The PDK used here is IHP SG13G2 with a modified .lib file: the timing, capacitance and power values were changed, while the .lef, .gds and wire RC files are unchanged. All results below are for the modified .lib, and differ from what the original PDK gives.

**config.mk**
```make
export PLATFORM = ihp-sg13g2
export DESIGN_NAME = shift_receiver
export DESIGN_NICKNAME = d
export VERILOG_FILES = /design/src/rtl/serial_pkg.sv /design/src/rtl/shift_receiver_parity_accum.sv /design/src/rtl/shift_receiver.sv
export SDC_FILE = /design/constraint.sdc
export NUM_CORES = 1
export LEC_CHECK = 0
export BUFFER_PORTS_ARGS = -buffer_cell sg13g2_buf_2
export CORE_AREA = 20 20 83 86
export CTS_BUF_LIST = sg13g2_buf_4 sg13g2_buf_8 sg13g2_buf_16
export DETAILED_ROUTE_END_ITERATION = 16
export DIE_AREA = 0 0 103 106
export LIB_FILES = /design/modified/sg13g2_stdcell_typ_1p20V_25C.lib
export MAX_ROUTING_LAYER = Metal4
export PLACE_DENSITY = 0.72
export SETUP_SLACK_MARGIN = 0.2
export SLEW_MARGIN = 20
export SYNTH_ARGS = -nofsm -noshare
export SYNTH_HDL_FRONTEND = slang
export SYNTH_SLANG_ARGS = --single-unit
export TNS_END_PERCENT = 5
```
**constraint.sdc**
```tcl
create_clock -name clk -period 2.4 [get_ports clk]
set_clock_uncertainty 0.1 [all_clocks]
set_input_delay 0.12 -clock clk [delete_from_list [all_inputs] [get_ports clk]]
set_output_delay 0.12 -clock clk [all_outputs]
set_load 0.02 [all_outputs]
```
**src/rtl/serial_pkg.sv**
```systemverilog
// Shared types and defaults for the serial receive path.
package serial_pkg;

    localparam int DEFAULT_DATA_WIDTH = 8;

    typedef enum logic {
        IDLE = 1'b0,
        RECV = 1'b1
    } state_t;

endpackage

```
**src/rtl/shift_receiver_parity_accum.sv**
```systemverilog
// Running XOR of the frame bits; restarts on the first bit of every frame.
module parity_accum (
    input  logic clk,
    input  logic reset,
    input  logic clear,
    input  logic enable,
    input  logic start,
    input  logic data_in,
    output logic parity
);

    always_ff @(posedge clk or negedge reset) begin
        if (!reset) begin
            parity <= 1'b0;
        end else if (clear) begin
            parity <= 1'b0;
        end else if (enable) begin
            parity <= start ? data_in : (parity ^ data_in);
        end
    end

endmodule

```
**src/rtl/shift_receiver.sv**
```systemverilog
// MSB-first serial-to-parallel receiver with a one-word holding register.
// Optional even-parity bit per frame when SHIFT_RECEIVER_PARITY_EN is defined.
//
// state | meaning
// IDLE  | no bits of the current frame held
// RECV  | 1..N-1 bits of the current frame held
module shift_receiver
    import serial_pkg::*;
#(
    parameter int DATA_WIDTH = DEFAULT_DATA_WIDTH
) (
    input  logic                  clk,
    input  logic                  reset,
    input  logic                  data_in,
    input  logic                  enable,
    input  logic                  clear,
    input  logic                  out_ready,
    output logic [DATA_WIDTH-1:0] out_data,
    output logic                  out_valid,
    output logic                  busy,
    output logic                  overrun,
    output logic                  parity_err
);

`ifdef SHIFT_RECEIVER_PARITY_EN
    localparam int FRAME_LEN = DATA_WIDTH + 1;
`else
    localparam int FRAME_LEN = DATA_WIDTH;
`endif
    // The final frame bit is taken straight from data_in, so only N-1 bits are held.
    localparam int HOLD_W = FRAME_LEN - 1;
    localparam int CNT_W  = $clog2(FRAME_LEN + 1);
    localparam logic [CNT_W-1:0] LAST_CNT = CNT_W'(FRAME_LEN - 1);

    state_t                state, state_next;
    logic [CNT_W-1:0]      bit_cnt;
    logic [HOLD_W-1:0]     shreg;
    logic [HOLD_W-1:0]     shreg_shift;
    logic [DATA_WIDTH-1:0] word;
    logic                  take_bit;
    logic                  last_bit;

    assign take_bit = enable && !clear;
    assign last_bit = take_bit && (bit_cnt == LAST_CNT);

    generate
        if (HOLD_W > 1) begin : g_shift_wide
            assign shreg_shift = {shreg[HOLD_W-2:0], data_in};
        end else begin : g_shift_one
            assign shreg_shift = data_in;
        end
    endgenerate

`ifdef SHIFT_RECEIVER_PARITY_EN
    assign word = shreg;
`else
    assign word = {shreg, data_in};
`endif

    always_ff @(posedge clk or negedge reset) begin
        if (!reset) begin
            state <= IDLE;
        end else begin
            state <= state_next;
        end
    end

    always_comb begin
        state_next = state;
        busy       = (state == RECV);
        if (clear) begin
            state_next = IDLE;
        end else if (take_bit) begin
            state_next = last_bit ? IDLE : RECV;
        end
    end

    always_ff @(posedge clk or negedge reset) begin
        if (!reset) begin
            bit_cnt   <= '0;
            shreg     <= '0;
            out_data  <= '0;
            out_valid <= 1'b0;
            overrun   <= 1'b0;
        end else begin
            if (clear) begin
                bit_cnt <= '0;
                shreg   <= '0;
            end else if (take_bit) begin
                bit_cnt <= last_bit ? '0 : bit_cnt + 1'b1;
                shreg   <= shreg_shift;
            end

            // A completing frame and an accept in the same cycle hand over without a bubble.
            if (last_bit) begin
                if (!out_valid || out_ready) begin
                    out_data  <= word;
                    out_valid <= 1'b1;
                end
            end else if (out_valid && out_ready) begin
                out_valid <= 1'b0;
            end

            if (clear) begin
                overrun <= 1'b0;
            end else if (last_bit && out_valid && !out_ready) begin
                overrun <= 1'b1;
            end
        end
    end

`ifdef SHIFT_RECEIVER_PARITY_EN
    logic par_acc;

    parity_accum u_parity_accum (
        .clk     (clk),
        .reset   (reset),
        .clear   (clear),
        .enable  (take_bit),
        .start   (bit_cnt == '0),
        .data_in (data_in),
        .parity  (par_acc)
    );

    always_ff @(posedge clk or negedge reset) begin
        if (!reset) begin
            parity_err <= 1'b0;
        end else if (clear) begin
            parity_err <= 1'b0;
        end else if (last_bit && (par_acc != data_in)) begin
            parity_err <= 1'b1;
        end
    end
`else
    assign parity_err = 1'b0;
`endif

endmodule

```
**ihp-sg13g2_excerpts/config.mk**
```make
# Some lines of ihp-sg13g2/config.mk
# A value set with ?= is a default, which the design's own settings replace.
export DONT_USE_CELLS += \
sg13g2_lgcp_1 \
sg13g2_sighold \
sg13g2_slgcp_1 \
sg13g2_dfrbp_2
export MIN_ROUTING_LAYER    ?= Metal2
export MAX_ROUTING_LAYER    ?= Metal5
```
**ihp-sg13g2_excerpts/tech.lef**
```lef
# Some lines of ihp-sg13g2/lef/sg13g2_tech.lef
LAYER Metal1
  TYPE ROUTING ;
  DIRECTION HORIZONTAL ;
  PITCH 0.42 ;
  WIDTH 0.16 ;
END Metal1
LAYER Metal2
  TYPE ROUTING ;
  DIRECTION VERTICAL ;
  PITCH 0.48 ;
  WIDTH 0.20 ;
END Metal2
LAYER Metal3
  TYPE ROUTING ;
  DIRECTION HORIZONTAL ;
  PITCH 0.42 ;
  WIDTH 0.20 ;
END Metal3
LAYER Metal4
  TYPE ROUTING ;
  DIRECTION VERTICAL ;
  PITCH 0.48 ;
  WIDTH 0.20 ;
END Metal4
LAYER Metal5
  TYPE ROUTING ;
  DIRECTION HORIZONTAL ;
  PITCH 0.42 ;
  WIDTH 0.20 ;
END Metal5
# Some lines of ihp-sg13g2/lef/sg13g2_stdcell.lef
SITE CoreSite
  CLASS CORE ;
  SIZE 0.48 BY 3.78 ;
END CoreSite
```
**ihp-sg13g2_excerpts/setRC.tcl**
```tcl
# Some lines of ihp-sg13g2/setRC.tcl
# Resistance in kohm and capacitance in pF, per um of wire. Final timing uses extracted values instead.
set_layer_rc -layer Metal2 -resistance 2.53519E-03 -capacitance 1.69121E-04
set_layer_rc -layer Metal3 -resistance 1.54329E-03 -capacitance 1.82832E-04
set_layer_rc -layer Metal4 -resistance 6.31424E-04 -capacitance 1.66454E-04
set_layer_rc -layer Metal5 -resistance 6.84051E-04 -capacitance 8.57431E-05
set_wire_rc -signal -resistance 2.07259E-03 -capacitance 1.73072E-04
set_wire_rc -clock -resistance 2.48603E-03 -capacitance 1.44812E-04
```
**ihp-sg13g2_excerpts/modified/cells.lib**
```liberty
/* modified .lib: these are not the original PDK's values */
/* An excerpt, not the whole library; the values are the modified ones that the flow read. Cells:
   for some kinds of gate, the type with the most instances after synthesis of the first run. Some
   cells of the worst setup path after layout of the first run are included. Some of that path's
   arcs have their delay table, with only the index points near the path's slews and loads. Of an
   arc's conditions, only those that set its delay on the path are kept. Further tables are
   examples, with their first few index points only. Everything else is left out. */
/* /design/modified/sg13g2_stdcell_typ_1p20V_25C.lib (modified) */
library (sg13g2_stdcell_typ_1p20V_25C) {
  delay_model : table_lookup;
  capacitive_load_unit (1,pf);
  leakage_power_unit : "1pW";
  time_unit : "1ns";
  voltage_unit : "1V";
  input_threshold_pct_fall : 50;
  input_threshold_pct_rise : 50;
  nom_voltage : 1.2;
  output_threshold_pct_fall : 50;
  output_threshold_pct_rise : 50;
  slew_lower_threshold_pct_fall : 20;
  slew_lower_threshold_pct_rise : 20;
  slew_upper_threshold_pct_fall : 80;
  slew_upper_threshold_pct_rise : 80;
  power_lut_template (POWER_7x7ds1) {
    variable_1 : input_transition_time;
    variable_2 : total_output_net_capacitance;
  }
  lu_table_template (TIMING_DELAY_7x7ds1) {
    variable_1 : input_net_transition;
    variable_2 : total_output_net_capacitance;
  }
  power_lut_template (passive_POWER_7x1ds1) {
    variable_1 : input_transition_time;
  }
  cell (sg13g2_a21oi_1) {
    area : 9.072;
    cell_leakage_power : 247.27;
    pin (Y) {
      direction : "output";
      function : "!((A1*A2)+B1)";
      timing () {
        related_pin : "A1";
        timing_sense : negative_unate;
        timing_type : combinational;
        cell_rise (TIMING_DELAY_7x7ds1) {
          index_1 ("0.0186, 0.0966, 0.174");
          index_2 ("0.001, 0.0234");
          values ( \
            "0.0605142, 0.230527", \
            "0.0937157, 0.272399", \
            "0.11189, 0.307603" \
          );
        }
      }
    }
    pin (A1) {
      direction : "input";
      capacitance : 0.00349615;
      rise_capacitance : 0.00346367;
      fall_capacitance : 0.00352863;
    }
    pin (A2) {
      direction : "input";
      capacitance : 0.00353741;
      rise_capacitance : 0.00359115;
      fall_capacitance : 0.00348367;
    }
    pin (B1) {
      direction : "input";
      capacitance : 0.00333882;
      rise_capacitance : 0.00342061;
      fall_capacitance : 0.00325704;
    }
  }
  cell (sg13g2_buf_1) {
    area : 7.2576;
    cell_leakage_power : 232.769;
    pin (X) {
      direction : "output";
      function : "A";
    }
    pin (A) {
      direction : "input";
      capacitance : 0.00233129;
      rise_capacitance : 0.00236151;
      fall_capacitance : 0.00230107;
    }
  }
  cell (sg13g2_dfrbpq_1) {
    area : 48.9888;
    cell_leakage_power : 949.56;
    pin (Q) {
      direction : "output";
      function : "IQ";
      timing () {
        related_pin : "CLK";
        timing_sense : non_unate;
        timing_type : rising_edge;
        cell_rise (TIMING_DELAY_7x7ds1) {
          index_1 ("0.0186, 0.0966");
          index_2 ("0.001, 0.0234");
          values ( \
            "0.317313, 0.449759", \
            "0.393582, 0.527195" \
          );
        }
      }
    }
    pin (CLK) {
      direction : "input";
      capacitance : 0.0034344;
      rise_capacitance : 0.00368199;
      fall_capacitance : 0.00314555;
      internal_power () {
        rise_power (passive_POWER_7x1ds1) {
          index_1 ("0.0186, 0.0966");
          values ( \
            "0.0117096, 0.0113001" \
          );
        }
      }
    }
    pin (D) {
      direction : "input";
      capacitance : 0.00176033;
      rise_capacitance : 0.00174782;
      fall_capacitance : 0.00177285;
    }
    pin (RESET_B) {
      direction : "input";
      capacitance : 0.00630746;
      rise_capacitance : 0.00631977;
      fall_capacitance : 0.00629719;
    }
    ff (IQ,IQN) {
      clear : "RESET_B'";
      clocked_on : "CLK";
      next_state : "D";
    }
  }
  cell (sg13g2_dlygate4sd3_1) {
    area : 16.3296;
    pin (X) {
      direction : "output";
      function : "A";
      timing () {
        related_pin : "A";
        timing_sense : positive_unate;
        timing_type : combinational;
        cell_fall (TIMING_DELAY_7x7ds1) {
          index_1 ("0.0186, 0.0966");
          index_2 ("0.001, 0.0234");
          values ( \
            "0.721449, 0.878475", \
            "0.808171, 0.965148" \
          );
        }
      }
    }
    pin (A) {
      direction : "input";
      capacitance : 0.0015468;
      rise_capacitance : 0.00152765;
      fall_capacitance : 0.00156596;
    }
  }
  cell (sg13g2_inv_1) {
    area : 5.4432;
    cell_leakage_power : 177.039;
    pin (Y) {
      direction : "output";
      function : "!(A)";
      timing () {
        related_pin : "A";
        timing_sense : negative_unate;
        timing_type : combinational;
        cell_rise (TIMING_DELAY_7x7ds1) {
          index_1 ("0.0186, 0.0966");
          index_2 ("0.001, 0.0234");
          values ( \
            "0.0401012, 0.165549", \
            "0.0776751, 0.248389" \
          );
        }
      }
    }
    pin (A) {
      direction : "input";
      capacitance : 0.0028101;
      rise_capacitance : 0.00286082;
      fall_capacitance : 0.0027594;
    }
  }
  cell (sg13g2_mux2_1) {
    area : 18.144;
    cell_leakage_power : 660.189;
    pin (X) {
      direction : "output";
      function : "(!S*A0)+(S*A1)";
      timing () {
        related_pin : "S";
        timing_sense : negative_unate;
        timing_type : combinational;
        when : "(A0 * !A1)";
        cell_fall (TIMING_DELAY_7x7ds1) {
          index_1 ("0.0186, 0.0966");
          index_2 ("0.001, 0.0234");
          values ( \
            "0.257809, 0.380712", \
            "0.319905, 0.442674" \
          );
        }
      }
      internal_power () {
        related_pin : "S";
        rise_power (POWER_7x7ds1) {
          index_1 ("0.0186, 0.0966, 0.174");
          index_2 ("0.001, 0.0234");
          values ( \
            "0.0137967, 0.0143752", \
            "0.0136579, 0.014207", \
            "0.0136104, 0.014052" \
          );
        }
      }
    }
    pin (A0) {
      direction : "input";
      capacitance : 0.00314202;
      rise_capacitance : 0.00319;
      fall_capacitance : 0.00309403;
    }
    pin (A1) {
      direction : "input";
      capacitance : 0.00325961;
      rise_capacitance : 0.0033074;
      fall_capacitance : 0.00321182;
    }
    pin (S) {
      direction : "input";
      capacitance : 0.00570685;
      rise_capacitance : 0.00575915;
      fall_capacitance : 0.00565455;
    }
  }
  cell (sg13g2_nand2b_1) {
    area : 9.072;
    cell_leakage_power : 183.924;
    pin (Y) {
      direction : "output";
      function : "!(!A_N*B)";
      timing () {
        related_pin : "A_N";
        timing_sense : positive_unate;
        timing_type : combinational;
        cell_fall (TIMING_DELAY_7x7ds1) {
          index_1 ("0.0186, 0.0966");
          index_2 ("0.001, 0.0234");
          values ( \
            "0.127807, 0.323719", \
            "0.193511, 0.390633" \
          );
        }
      }
      internal_power () {
        related_pin : "B";
        rise_power (POWER_7x7ds1) {
          index_1 ("0.0186, 0.0966");
          index_2 ("0.001, 0.0234, 0.039");
          values ( \
            "0.00203708, 0.00218975, 0.00216363", \
            "0.00189283, 0.00205823, 0.00208232" \
          );
        }
      }
    }
    pin (A_N) {
      direction : "input";
      capacitance : 0.00235429;
      rise_capacitance : 0.00238571;
      fall_capacitance : 0.00232287;
    }
    pin (B) {
      direction : "input";
      capacitance : 0.00317664;
      rise_capacitance : 0.0033009;
      fall_capacitance : 0.00305239;
    }
  }
  cell (sg13g2_nor2_1) {
    area : 7.2576;
    cell_leakage_power : 209.796;
    pin (Y) {
      direction : "output";
      function : "!(A+B)";
    }
    pin (A) {
      direction : "input";
      capacitance : 0.00304068;
      rise_capacitance : 0.00301218;
      fall_capacitance : 0.00306918;
    }
    pin (B) {
      direction : "input";
      capacitance : 0.00291906;
      rise_capacitance : 0.00299277;
      fall_capacitance : 0.00284534;
    }
  }
  cell (sg13g2_nor4_2) {
    area : 21.7728;
    pin (Y) {
      direction : "output";
      function : "!(A+B+C+D)";
      timing () {
        related_pin : "D";
        timing_sense : negative_unate;
        timing_type : combinational;
        cell_rise (TIMING_DELAY_7x7ds1) {
          index_1 ("0.0966, 0.174");
          index_2 ("0.001, 0.0468");
          values ( \
            "0.125479, 0.53002", \
            "0.151394, 0.569612" \
          );
        }
      }
    }
    pin (A) {
      direction : "input";
      capacitance : 0.00575888;
      rise_capacitance : 0.00569235;
      fall_capacitance : 0.0058254;
    }
    pin (B) {
      direction : "input";
      capacitance : 0.00571716;
      rise_capacitance : 0.00569981;
      fall_capacitance : 0.0057345;
    }
    pin (C) {
      direction : "input";
      capacitance : 0.00567206;
      rise_capacitance : 0.00570015;
      fall_capacitance : 0.00564397;
    }
    pin (D) {
      direction : "input";
      capacitance : 0.00553397;
      rise_capacitance : 0.00571868;
      fall_capacitance : 0.00534926;
    }
  }
  cell (sg13g2_o21ai_1) {
    area : 9.072;
    cell_leakage_power : 234.284;
    pin (Y) {
      direction : "output";
      function : "!((A1+A2)*B1)";
      timing () {
        related_pin : "A1";
        timing_sense : negative_unate;
        timing_type : combinational;
        cell_rise (TIMING_DELAY_7x7ds1) {
          index_1 ("0.0186, 0.0966, 0.174");
          index_2 ("0.001, 0.0234");
          values ( \
            "0.0862255, 0.288479", \
            "0.122999, 0.330281", \
            "0.14691, 0.366057" \
          );
        }
      }
    }
    pin (A1) {
      direction : "input";
      capacitance : 0.00384357;
      rise_capacitance : 0.00394917;
      fall_capacitance : 0.00373797;
    }
    pin (A2) {
      direction : "input";
      capacitance : 0.00380828;
      rise_capacitance : 0.0040214;
      fall_capacitance : 0.00359517;
    }
    pin (B1) {
      direction : "input";
      capacitance : 0.00365898;
      rise_capacitance : 0.00376157;
      fall_capacitance : 0.00355639;
    }
  }
  cell (sg13g2_or2_1) {
    area : 9.072;
    cell_leakage_power : 294.131;
    pin (X) {
      direction : "output";
      function : "(A+B)";
      timing () {
        related_pin : "A";
        timing_sense : positive_unate;
        timing_type : combinational;
        cell_rise (TIMING_DELAY_7x7ds1) {
          index_1 ("0.0186, 0.0966, 0.174");
          index_2 ("0.001, 0.0234");
          values ( \
            "0.064258, 0.139469", \
            "0.106625, 0.182432", \
            "0.133947, 0.210745" \
          );
        }
      }
    }
    pin (A) {
      direction : "input";
      capacitance : 0.00303656;
      rise_capacitance : 0.00302494;
      fall_capacitance : 0.00304817;
    }
    pin (B) {
      direction : "input";
      capacitance : 0.00282546;
      rise_capacitance : 0.00288922;
      fall_capacitance : 0.00276168;
    }
  }
  cell (sg13g2_tielo) {
    area : 7.2576;
    cell_leakage_power : 155.033;
    pin (L_LO) {
      direction : "output";
      function : "0";
    }
  }
  cell (sg13g2_xor2_1) {
    area : 14.5152;
    cell_leakage_power : 280.922;
    pin (X) {
      direction : "output";
      function : "(A^B)";
      timing () {
        related_pin : "A";
        timing_sense : non_unate;
        timing_type : combinational;
        cell_rise (TIMING_DELAY_7x7ds1) {
          index_1 ("0.0186, 0.0966, 0.174");
          index_2 ("0.001, 0.0234, 0.039");
          values ( \
            "0.118627, 0.385147, 0.567687", \
            "0.176426, 0.452009, 0.635143", \
            "0.211797, 0.508293, 0.692959" \
          );
        }
      }
    }
    pin (A) {
      direction : "input";
      capacitance : 0.00580272;
      rise_capacitance : 0.00587179;
      fall_capacitance : 0.00573365;
    }
    pin (B) {
      direction : "input";
      capacitance : 0.00518697;
      rise_capacitance : 0.00526894;
      fall_capacitance : 0.00510499;
    }
  }
}
```
Results with the modified .lib:
Yosys cells after proc, flatten, opt, wreduce, memory -nomap -nowiden
Cells that the tools add are included.
{"block": "word_totals", "ff_bits": 22, "in_bits": 6, "elab_cells": 36}
{"block": "classes", "n_addsub": 1, "n_eq_ne": 2, "muxes": 13, "reduce_logical": 14}
{"cell": "$mux W7", "count": 2}
{"cell": "$mux W4", "count": 3}
{"cell": "$mux W1", "count": 8}
{"cell": "$reduce_bool A2 Y1", "count": 3}
{"cell": "$logic_and A1 B1 Y1", "count": 5}
{"cell": "$add A4 B1 Y4 const B", "count": 1}
{"cell": "$eq A4 B3 Y1 const B", "count": 1}
{"cell": "$reduce_and A2 Y1", "count": 2}
{"cell": "$logic_not A1 Y1", "count": 3}
{"cell": "$ne A2 B1 Y1 const B", "count": 1}
{"cell": "$logic_or A1 B1 Y1", "count": 1}

Logic depth before layout (Yosys ltp)
Gate-level depths: netlist of the first run.
{"block": "depth", "depth_word": 7, "ltp_mapped": 4, "depth_no_buf": 3}

Least setup slack after synthesis of the first run
No wires, ideal clock.
{"block": "synth_timing", "path_type": "register -> register", "start": "register bit_cnt[0]", "end": "register out_data[0]", "setup_ns": 0.274, "arrival_ns": 1.706, "setup_slack_ns": 0.320, "stages_incl_launch_ff": 5, "synth_period_minus_slack_ns": 2.080, "cell_sequence": "dfrbpq_1 > nand3_1 > nor4_2 > buf_8 > mux2_1"}
{"block": "synth_between", "elab_chain_len": 3}
{"element": "from (decl)", "line_no": "shift_receiver.sv:36", "rtl": "logic [CNT_W-1:0] bit_cnt;"}
{"element": "from (signal assigned)", "line_no": "shift_receiver.sv:90", "rtl": "bit_cnt <= last_bit ? '0 : bit_cnt + 1'b1;"}
{"element": "$eq A4 B3 Y1", "line_no": "shift_receiver.sv:44", "rtl": "assign last_bit = take_bit && (bit_cnt == LAST_CNT);"}
{"element": "$logic_and A1 B1 Y1", "line_no": "shift_receiver.sv:44"}
{"element": "$reduce_and A2 Y1 (no source line)"}
{"element": "to (signal assigned)", "line_no": "shift_receiver.sv:97", "rtl": "out_data <= word;"}
{"element": "to (decl)", "line_no": "shift_receiver.sv:18", "rtl": "output logic [DATA_WIDTH-1:0] out_data,"}
No other way between the ends.
A chain may end at the register's enable or synchronous reset.

Worst setup path in the final report of the first run
{"block": "layout_timing", "start": "input clear", "end": "register out_data[4]"}
{"block": "layout_between", "elab_chain_len": 4}
{"element": "from (decl)", "line_no": "shift_receiver.sv:16", "rtl": "input logic clear,"}
{"element": "$logic_not A1 Y1", "line_no": "shift_receiver.sv:43", "rtl": "assign take_bit = enable && !clear;"}
{"element": "$logic_and A1 B1 Y1", "line_no": "shift_receiver.sv:43"}
{"element": "$logic_and A1 B1 Y1", "line_no": "shift_receiver.sv:44"}
{"element": "$reduce_and A2 Y1 (no source line)"}
No other way between the ends.

Cells and area after synthesis of the first run, for the excerpt's cell types
{"cell": "dfrbpq_1", "count": 22, "total_area_um2": 1077.8}
{"cell": "nand2b_1", "count": 10, "total_area_um2": 90.7}
{"cell": "a21oi_1", "count": 9, "total_area_um2": 81.6}
{"cell": "mux2_1", "count": 8, "total_area_um2": 145.2}
{"cell": "buf_1", "count": 4, "total_area_um2": 29.0}
{"cell": "nor2_1", "count": 3, "total_area_um2": 21.8}
{"cell": "xor2_1", "count": 2, "total_area_um2": 29.0}
{"cell": "nor4_2", "count": 1, "total_area_um2": 21.8}
{"cell": "o21ai_1", "count": 1, "total_area_um2": 9.1}
{"cell": "or2_1", "count": 1, "total_area_um2": 9.1}
{"cell": "tielo", "count": 1, "total_area_um2": 7.3}
{"cell": "inv_1", "count": 1, "total_area_um2": 5.4}
{"cell": "other types (7)", "count": 16, "total_area_um2": 154.2}
{"cell": "all cells", "count": 79, "total_area_um2": 1681.9}

Slew, load and delay along the final worst setup path of the first run
Extracted parasitics: loads include the wires, and delays are computed at the effective capacitance, not at the whole load.
{"block": "layout_launch", "path_type": "input -> register", "port_arrival_ns": 0.1200}
{"cell": "dlygate4sd3_1", "arc": "A->X", "edges": "fall->fall", "wire_delay_in_ns": 0.0000, "input_slew_ns": 0.0000, "fanout": 1, "load_pF": 0.0031, "arc_delay_ns": 0.7156, "out_arrival_ns": 0.8356}
{"cell": "buf_2", "arc": "A->X", "edges": "fall->fall", "wire_delay_in_ns": 0.0000, "input_slew_ns": 0.0749, "fanout": 4, "load_pF": 0.0142, "arc_delay_ns": 0.2115, "out_arrival_ns": 1.0471}
{"cell": "nand2b_1", "arc": "A_N->Y", "edges": "fall->fall", "wire_delay_in_ns": 0.0002, "input_slew_ns": 0.0708, "fanout": 2, "load_pF": 0.0097, "arc_delay_ns": 0.2478, "out_arrival_ns": 1.2951}
{"cell": "nor4_2", "arc": "D->Y", "edges": "fall->rise", "wire_delay_in_ns": 0.0001, "input_slew_ns": 0.1662, "fanout": 1, "load_pF": 0.0098, "arc_delay_ns": 0.2293, "out_arrival_ns": 1.5245}
{"cell": "buf_8", "arc": "A->X", "edges": "rise->rise", "wire_delay_in_ns": 0.0001, "input_slew_ns": 0.2251, "fanout": 8, "load_pF": 0.0561, "arc_delay_ns": 0.3070, "out_arrival_ns": 1.8316}
{"cell": "mux2_1", "arc": "S->X", "edges": "rise->fall", "wire_delay_in_ns": 0.0000, "input_slew_ns": 0.0954, "fanout": 1, "load_pF": 0.0044, "arc_delay_ns": 0.3375, "out_arrival_ns": 2.1691}
{"block": "layout_capture", "arrival_ns": 2.1692, "required_ns": 2.4988, "setup_slack_ns": 0.3297}

Results with the modified .lib:
==> results.yml, run 1 <==
yosys:
  syn-num-nets: 85
  synth.top_cell.area_share_pct: 64.1
  yosysTopAreaCell: "dfrbpq_1"
  synth.most_common_cell: "dfrbpq_1"
  netlist_instances: 79
  ys_seq_elements: 22
  synthFlopType: "dfrbpq_1"
  yosys_warnings: 1
  synth.distinct_cells: 19
  syn_area_um2: 1680
  netlist_top_cells_count: "dfrbpq_1, nand2b_1, a21oi_1"
  ys_seq_area_share_pct: 64.1
  synth_area_leaders: "dfrbpq_1, mux2_1, nand2b_1"
  syn_area_per_cell_um2: 21.3
global_route:
  grt.overflow.total: 0
  antenna_found_initial: 0
  track_usage_pct: 5.06
  grt_pass1_wl_mm: 4.25
  grt_max_degree: 9
  grt_pass1_vias: 670
setup_path:
  cpMaxStageDelayCell: "dlygate4sd3_1"
  r2r_slack_ns: 0.36
  worstSetupEndpointType: "register"
  cp_cell_sequence: "dlygate4sd3_1 > buf_2 > nand2b_1 > nor4_2 > buf_8 > mux2_1"
  r2r_cells: 4
  rr_endpoint: "out_data[4]"
  worstSetupPathType: "primary input to register"
  critPathRequiredTime_ns: 2.50
  r2r-start: "bit_cnt[1]"
  worst_ep_arrival_time_ns: 2.17
  cp_max_fo: 8
  cpPeakStageDelay_ns: 0.72
  start_kind: "primary input"
job:
  cap_violations: 0
routing:
  antenna_left: 0
  vias: 601
  dr.max_layer_used: "Metal3"
  vias_per_cell: 5.46
  drt-metal2-wl_mm: 1.43
  drc_errors: 0
  wire_per_inst_um: 23.4
  wl_metal4_um: 0
  routed_wl_mm: 2.57
  dr_wl_metal3_mm: 1.14
  drtPass1Iterations: 3
  drtIter0Drc: 19
sta:
  worst_pin_slew_ns: 0.444
  slew_viol_final: 0
  tns_ns: 0
  max_freq_mhz: 483
  hold_viol: 0
  worst_slack_ns: 0.330
  finalWorstPathRequiredPeriod_ns: 2.07
  rsz0062_at_grt: "false"
  drv_fanout: 0
  final-setup-viol-count: 0
  slew_headroom_pct: 82.3
  period_share_pct: 86.3
floorplanning:
  fp.dieW_um: 103
  die-area_um2: 10900
  initial_utilization_pct: 44.6
  io_pins: 18
  die_h_um: 106
  coreArea_um2: 3770
  rows: 16
  tap-cell-count: 0
min_path:
  hp-start: "enable"
  min_path_type: "primary input to register"
  hold_depth: 3
  holdPathEnd: "busy"
place:
  io_buffers: 16
  place_ws_ns: 0.209
  dpl.hpwl_mm: 1.92
  gp_congestion: 0.622
  placed_area_um2: 1830
final_layout:
  diodes: 0
  fin_area_um2: 2030
  post-route-util_pct: 53.9
  drive_above_1_share_pct: 23.6
  fin_nets: 116
  area_delta_synth_final_pct: 20.9
clock_tree:
  post_cts.repair.setup_buffers: 0
  htreeDepth: 2
  clock_path_buffers: 2
  clk_latency_ns: 0.43
  clk_pin_slew_worst_paths_ns: 0.10
  cts_buffers: 5
  cts_root_buf: "buf_4"
  cts_tree: "built"
  clkSinkCount: 22
power_and_ir_drop:
  power_density_nw_per_um2: 376
  p_leak_nw: 293
  power_w: 0.000764
  peakVddDrop_uv: 2970
run_status:
  outcome: "finished, final reports clean"
## report_power, final
group / total, W / internal [W] / switching (W)
Sequential: 0.000528 / 0.000525 / 0.00000334
Clock: 0.000204 / 0.000112 / 0.0000917
Combinational: 0.0000322 / 0.0000155 / 0.0000167
Total: 0.000764 / 0.000652 / 0.000112
## cells by family after synthesis
group	count (synthesis)	synth area share [%]
flops	22	64.1
mux	8	8.63
compound gates	11	6.15
simple gates	28	14.7
other cells	1	0.431
xor+xnor	3	2.59
buf+inv	6	3.45
## registers in the layout (all words and copies together) (netlist names)
name,count
shreg,7
bit_cnt,4
overrun,1
out_valid,1
out_data,8
busy,1
## layout make-up
type	instances	area, µm²
clock buffer	7	102
fill	227	1740
inverter	1	5.44
multi-input combinational	50	539
sequential	22	1080
tie	1	7.26
timing repair buffer	29	301
## critical path, delay by kind of cell
family | cells | cell delay (ns)
simple gates | 2 | 0.48
mux | 1 | 0.34
buf+inv | 3 | 1.24
## per-layer routing
layer   GRT usage (%)  up-vias
Metal1              -      340
Metal2           9.24      261
Metal3           5.69        0
Metal4              0        0
Metal5              -        -
## how the worst max path moves through the flow
| stage | start | to | slack [ns] | cells after the start |
|---|---|---|---|---|
| 4_1_cts | bit_cnt[0] | out_data[2] | 0.22 | 4 |
| 2_1_floorplan | bit_cnt[0] | out_data[0] | 0.32 | 4 |
| 3_3_place_gp | bit_cnt[0] | out_data[5] | 0.28 | 4 |
| 6_report | clear | out_data[4] | 0.33 | 6 |
| 5_1_grt | bit_cnt[1] | out_data[4] | 0.21 | 4 |
| 3_5_place_dp | bit_cnt[0] | out_data[0] | 0.21 | 4 |
## metrics by stage
| step | instances | hold WS [ns] |
|---|---|---|
| 2_1_floorplan | 79 | 0.127 |
| 3_3_place_gp | 98 | 0.368 |
| 3_5_place_dp | 98 | 0.391 |
| 4_1_cts | 110 | 0.0275 |
| 5_1_grt | 110 | 0.0562 |
| 6_report | 110 | 0.0363 |
## cell usage in the layout (no fill, tap or decap)
| cell type | n |
|---|---|
| nand3_1 | 2 |
| buf_8 | 1 |
| a21o_1 | 1 |
| buf_4 | 7 |
| dfrbpq_1 | 21 |
| nor4_2 | 1 |
| nor2b_1 | 2 |
| nor2_1 | 3 |
| tielo | 1 |
| a21oi_1 | 9 |
| buf_1 | 7 |
| nor3_1 | 1 |
| mux2_1 | 8 |
| o21ai_1 | 1 |
| buf_2 | 16 |
| xor2_1 | 2 |
| dlygate4sd3_1 | 5 |
| nand2_1 | 8 |
| inv_1 | 1 |
| dfrbpq_2 | 1 |
| nand2b_1 | 10 |
| xnor2_1 | 1 |
| or2_1 | 1 |
## timing repair
item / in CTS / in global routing
gates resized for setup: 1 / 2
pin swaps: 0 / 1
endpoints found under the setup margin: 8 / 8
hold buffers: 5 / 0
hold endpoints to repair: 9 / 0
(Power assumes the default switching activity.)
==> inputs of run 2 (changes only) <==
==> constraint.sdc (replaced) <==
create_clock -name clk -period 2.2 [get_ports clk]
set_clock_uncertainty 0.1 [all_clocks]
set_input_delay 0.11 -clock clk [delete_from_list [all_inputs] [get_ports clk]]
set_output_delay 0.11 -clock clk [all_outputs]
set_load 0.02 [all_outputs]
Results with the modified .lib:
==> results.yml, run 2 (synthesis gave the netlist of run 1 again) <==
setup_path:
  cp-endpoint: "out_data[7]"
  critPathRequiredTime_ns: 2.29
  cpPeakStageDelay_ns: 0.47
  worstSetupEndpointType: "register"
  cpMaxStageDelayCell: "dfrbpq_2"
  cp_cell_sequence: "nand3_1 > nor4_2 > buf_8 > mux2_1"
  r2r_cells: 4
  rr_endpoint: "out_data[7]"
  crit_start: "bit_cnt[0]"
  start_kind: "register"
  worst_ep_arrival_time_ns: 2.09
  cp_max_fo: 8
  worstSetupPathType: "register to register"
  r2r_slack_ns: 0.20
  r2r-start: "bit_cnt[0]"
power_and_ir_drop:
  power_density_nw_per_um2: 404
  seqPwrFrac_pct: 69.0
  power.share.clock_pct: 26.6
  p_switching_w: 0.000121
  p_leak_nw: 291
  switching_share_pct: 14.4
  p_int_w: 0.000715
  pwr-share-comb_pct: 4.4
  peakVddDrop_uv: 2930
floorplanning:
  io_pins: 18
  fp.dieW_um: 103
  initial_utilization_pct: 44.6
  tap-cell-count: 0
  die-area_um2: 10900
  die_h_um: 106
  rows: 16
  coreArea_um2: 3770
routing:
  wl_metal4_um: 0
  drc_errors: 0
  routed_wl_mm: 2.64
  drt-metal2-wl_mm: 1.55
  vias_per_cell: 5.52
  vias: 624
  drtIter0Drc: 26
  drtPass1Iterations: 4
  dr_wl_metal3_mm: 1.09
  wire_per_inst_um: 23.3
  antenna_left: 0
clock_tree:
  cts_tree: "built"
  htreeDepth: 2
  clk_latency_ns: 0.44
  cts_buffers: 5
  cts_root_buf: "buf_4"
  clkSinkCount: 22
  clk_pin_slew_worst_paths_ns: 0.09
  clock_path_buffers: 2
final_layout:
  largest_reg_flops: 8
  area_delta_synth_final_pct: 23.1
  diodes: 0
  fin_nets: 118
  post-route-util_pct: 54.9
  top_register: "out_data"
  drive_above_1_share_pct: 26.5
  final_cell_mix: "dfrbpq_1, buf_2, nand2b_1"
  final_common_cell: "dfrbpq_1"
  top_regs: "out_data (8), shreg (7), bit_cnt (4)"
sta:
  final-setup-viol-count: 0
  holdWs_ns: 0.0302
  hold_viol: 0
  drv_fanout: 0
  finalWorstPathRequiredPeriod_ns: 2.00
  period_share_pct: 91.1
  tns_ns: 0
  rsz0062_at_grt: "true"
  slew_headroom_pct: 86.6
  worst_pin_slew_ns: 0.336
  max_freq_mhz: 499
  slew_viol_final: 0
global_route:
  track_usage_pct: 5.29
  antenna_found_initial: 0
  grt_pass1_vias: 668
  grt_max_degree: 9
  grt_pass1_wl_mm: 4.33
  grt.overflow.total: 0
min_path:
  min_path_type: "primary input to register"
job:
  cap_violations: 0
place:
  io_buffers: 16
  gp_congestion: 0.624
  dpl.hpwl_mm: 1.93
run_status:
  outcome: "finished, final reports clean"
-- run 2: cell types whose count changed in the layout (fill, tap and decap cells not counted) --
cell           change
buf_1              -1
buf_2              +2
dfrbpq_1           -2
dfrbpq_2           +2
dlygate4sd3_1      +1
inv_1              +1
-- run 2: worst max-delay path, delay by kind of cell (launching register included) --
family                 cells  cell delay [ns]
buffers and inverters      1             0.32
flip-flops                 1             0.47
multiplexers               1             0.34
AND/OR/NAND/NOR            2             0.54
-- run 2: routing by layer --
layer	share of wire (%)	track usage, %
Metal3	41	5.46
Metal2	59	10.3
Metal4	0	0
Metal5	0	-
-- run 2: per-stage QoR --
step	std cells	setup WS (ns)	power (W)	instance area, µm²
2_1_floorplan	79	0.210	0.000607	1680
3_3_place_gp	98	0.281	0.000621	1850
3_5_place_dp	98	0.203	0.000623	1850
4_1_cts	113	0.196	0.000839	2070
5_1_grt	113	0.0733	0.000861	2070
6_report	113	0.195	0.000836	2070
-- run 2: timing repair --
action | in CTS | in global routing
endpoints found under the setup margin | 8 | 11
setup buffers | 1 | 0
hold buffers | 6 | 0
hold endpoints to repair | 9 | 0
pin swaps | 1 | 1
resized for setup | 1 | 1
-- run 2: final cells by class --
class                           count  area (µm²)
Fill cell                         222        1700
Timing Repair Buffer               31         328
Inverter                            1        5.44
Clock buffer                        7         102
Sequential cell                    22        1080
Tie cell                            1        7.26
Multi-Input combinational cell     50         539
Clock inverter                      1        5.44
-- run 2: worst min-delay path by stage --
stage | startpoint | to | slack, ns | cells past startpoint
after floorplan | clear | bit_cnt[0] | 0.12 | 1
after detailed placement | clear | busy | 0.40 | 2
after global placement | clear | busy | 0.38 | 2
final | enable | busy | 0.03 | 3
after CTS | enable | busy | 0.02 | 3
after global routing | reset | out_data[0] | 0.01 | 1
-- run 2: power by group through the flow --
stage	registers [W]	logic (W)	clock network, W
final	0.000577	0.0000368	0.000222
after detailed placement	0.000592	0.0000303	0
after floorplan	0.000593	0.0000142	0
after CTS	0.000576	0.0000371	0.000225
after global routing	0.000577	0.0000402	0.000244
after global placement	0.000592	0.0000294	0
==> inputs of run 3 (changes only) <==
==> constraint.sdc (replaced) <==
create_clock -name clk -period 2.2 [get_ports clk]
set_clock_uncertainty 0.1 [all_clocks]
set_input_delay 0.44 -clock clk [delete_from_list [all_inputs] [get_ports clk]]
set_output_delay 0.44 -clock clk [all_outputs]
set_load 0.02 [all_outputs]
Results with the modified .lib:
==> results.yml, run 3 (synthesis gave the netlist of run 1 again) <==
setup_path:
  r2r_cells: 4
  worst_ep_arrival_time_ns: 2.08
  start_kind: "register"
  cpPeakStageDelay_ns: 0.47
  cpMaxStageDelayCell: "dfrbpq_2"
  crit_start: "bit_cnt[0]"
  worstSetupPathType: "register to register"
  cp_cell_sequence: "nand3_1 > nor4_2 > buf_8 > mux2_1"
  critical_path.top_delay_family: "simple AND/OR/NAND/NOR gates"
  worstSetupEndpointType: "register"
  rr_endpoint: "out_data[1]"
  r2r_slack_ns: 0.23
  r2r-start: "bit_cnt[0]"
  cp_max_fo: 8
  critPathRequiredTime_ns: 2.30
  cp.buffers_inverters: 1
job:
  cap_violations: 0
clock_tree:
  clkSinkCount: 22
  clk_latency_ns: 0.45
  cts_root_buf: "buf_4"
  htreeDepth: 2
  clock_path_buffers: 2
  cts_tree: "built"
  clk_pin_slew_worst_paths_ns: 0.10
  cts_buffers: 5
power_and_ir_drop:
  power_w: 0.000832
  p_leak_nw: 306
  power_density_nw_per_um2: 417
  peakVddDrop_uv: 2530
place:
  io_buffers: 16
  dpl.hpwl_mm: 1.92
  gp_congestion: 0.618
floorplanning:
  rows: 16
  initial_utilization_pct: 44.6
  tap-cell-count: 0
  fp.dieW_um: 103
  die-area_um2: 10900
  io_pins: 18
  die_h_um: 106
  coreArea_um2: 3770
global_route:
  antenna_found_initial: 0
  track_usage_pct: 5.08
  grt_pass1_wl_mm: 4.01
  grt_max_degree: 9
  grt.overflow.total: 0
  grt_pass1_vias: 664
sta:
  max_freq_mhz: 507
  final-setup-viol-count: 0
  finalWorstPathRequiredPeriod_ns: 1.97
  worst_pin_slew_ns: 0.355
  tns_ns: 0
  hold_viol: 0
  slew_headroom_pct: 85.9
  period_share_pct: 89.7
  drv_fanout: 0
  rsz0062_at_grt: "true"
  slew_viol_final: 0
routing:
  drc_errors: 0
  vias: 584
  routed_wl_mm: 2.52
  wire_per_inst_um: 22.9
  antenna_left: 0
  vias_per_cell: 5.31
  drtPass1Iterations: 3
  drtIter0Drc: 15
final_layout:
  final_cell_mix: "dfrbpq_1, buf_2, nand2b_1"
  area_delta_synth_final_pct: 18.4
  diodes: 0
  fin_nets: 115
  top_register: "out_data"
  top_regs: "out_data (8), shreg (7), bit_cnt (4)"
  drive_above_1_share_pct: 26.4
  final_common_cell: "dfrbpq_1"
  largest_reg_flops: 8
min_path:
  min_path_type: "primary input to register"
  hold_depth: 3
  hp-start: "data_in"
  holdPathEnd: "shreg[0]"
run_status:
  outcome: "finished, final reports clean"
==> run 3: cell types whose count changed in the layout (fill, tap and decap cells not counted), sizes merged <==
cell         before  now
buf              32   35
dlygate4sd3       6    0
==> run 3: worst max-delay path by stage <==
stage | to | slack [ns] | depth (start not counted)
after CTS | out_data[1] | 0.20 | 4
after global routing | out_data[1] | 0.12 | 4
after global placement | out_data[0] | 0.10 | 5
after floorplan | out_data[0] | 0.21 | 4
after detailed placement | out_data[0] | 0.09 | 5
final | out_data[1] | 0.23 | 4
==> run 3: cell type report <==
cell class,instances,area [µm²]
timing repair buffer,28,252
inverter,1,5.44
multi-input combinational,50,539
clock buffer,7,102
fill,222,1780
tie,1,7.26
sequential,22,1080
clock inverter,1,5.44
==> run 3: stage by stage <==
step                      util [%]  worst slack (ns)  cell area [µm²]  cells  hold slack, ns
after floorplan                  -             0.210             1680     79           0.447
after global placement        49.7             0.101             1880    101           0.520
after detailed placement      49.7            0.0895             1880    101           0.540
after CTS                     52.8             0.203             1990    110           0.253
after global routing          52.8             0.122             1990    110           0.236
final                         52.8             0.226             1990    110           0.258
==> run 3: timing repair <==
item                                    in CTS  in global routing
endpoints found under the setup margin       7                  9
hold buffers                                 0                  0
resized for setup                            1                  0
setup buffers                                1                  0
pin swaps                                    1                  1
==> run 3: worst min-delay path, stage by stage <==
cell     delay, ns
buf_2         0.13
nand2_1       0.08
a21oi_1       0.08
==> run 3: report_power, final <==
| group | internal, W | switching, W |
|---|---|---|
| Sequential | 0.000573 | 0.00000379 |
| Combinational | 0.0000131 | 0.0000179 |
| Clock | 0.000123 | 0.000100 |
| Total | 0.000709 | 0.000122 |
==> run 3: metal layers <==
layer,global-route usage (%),part of all wire (%),up-vias,wire length (µm)
Metal5,-,0,-,0
Metal4,0,0,0,0
Metal1,-,-,338,-
Metal3,5.63,42,0,1070
Metal2,9.38,58,246,1450
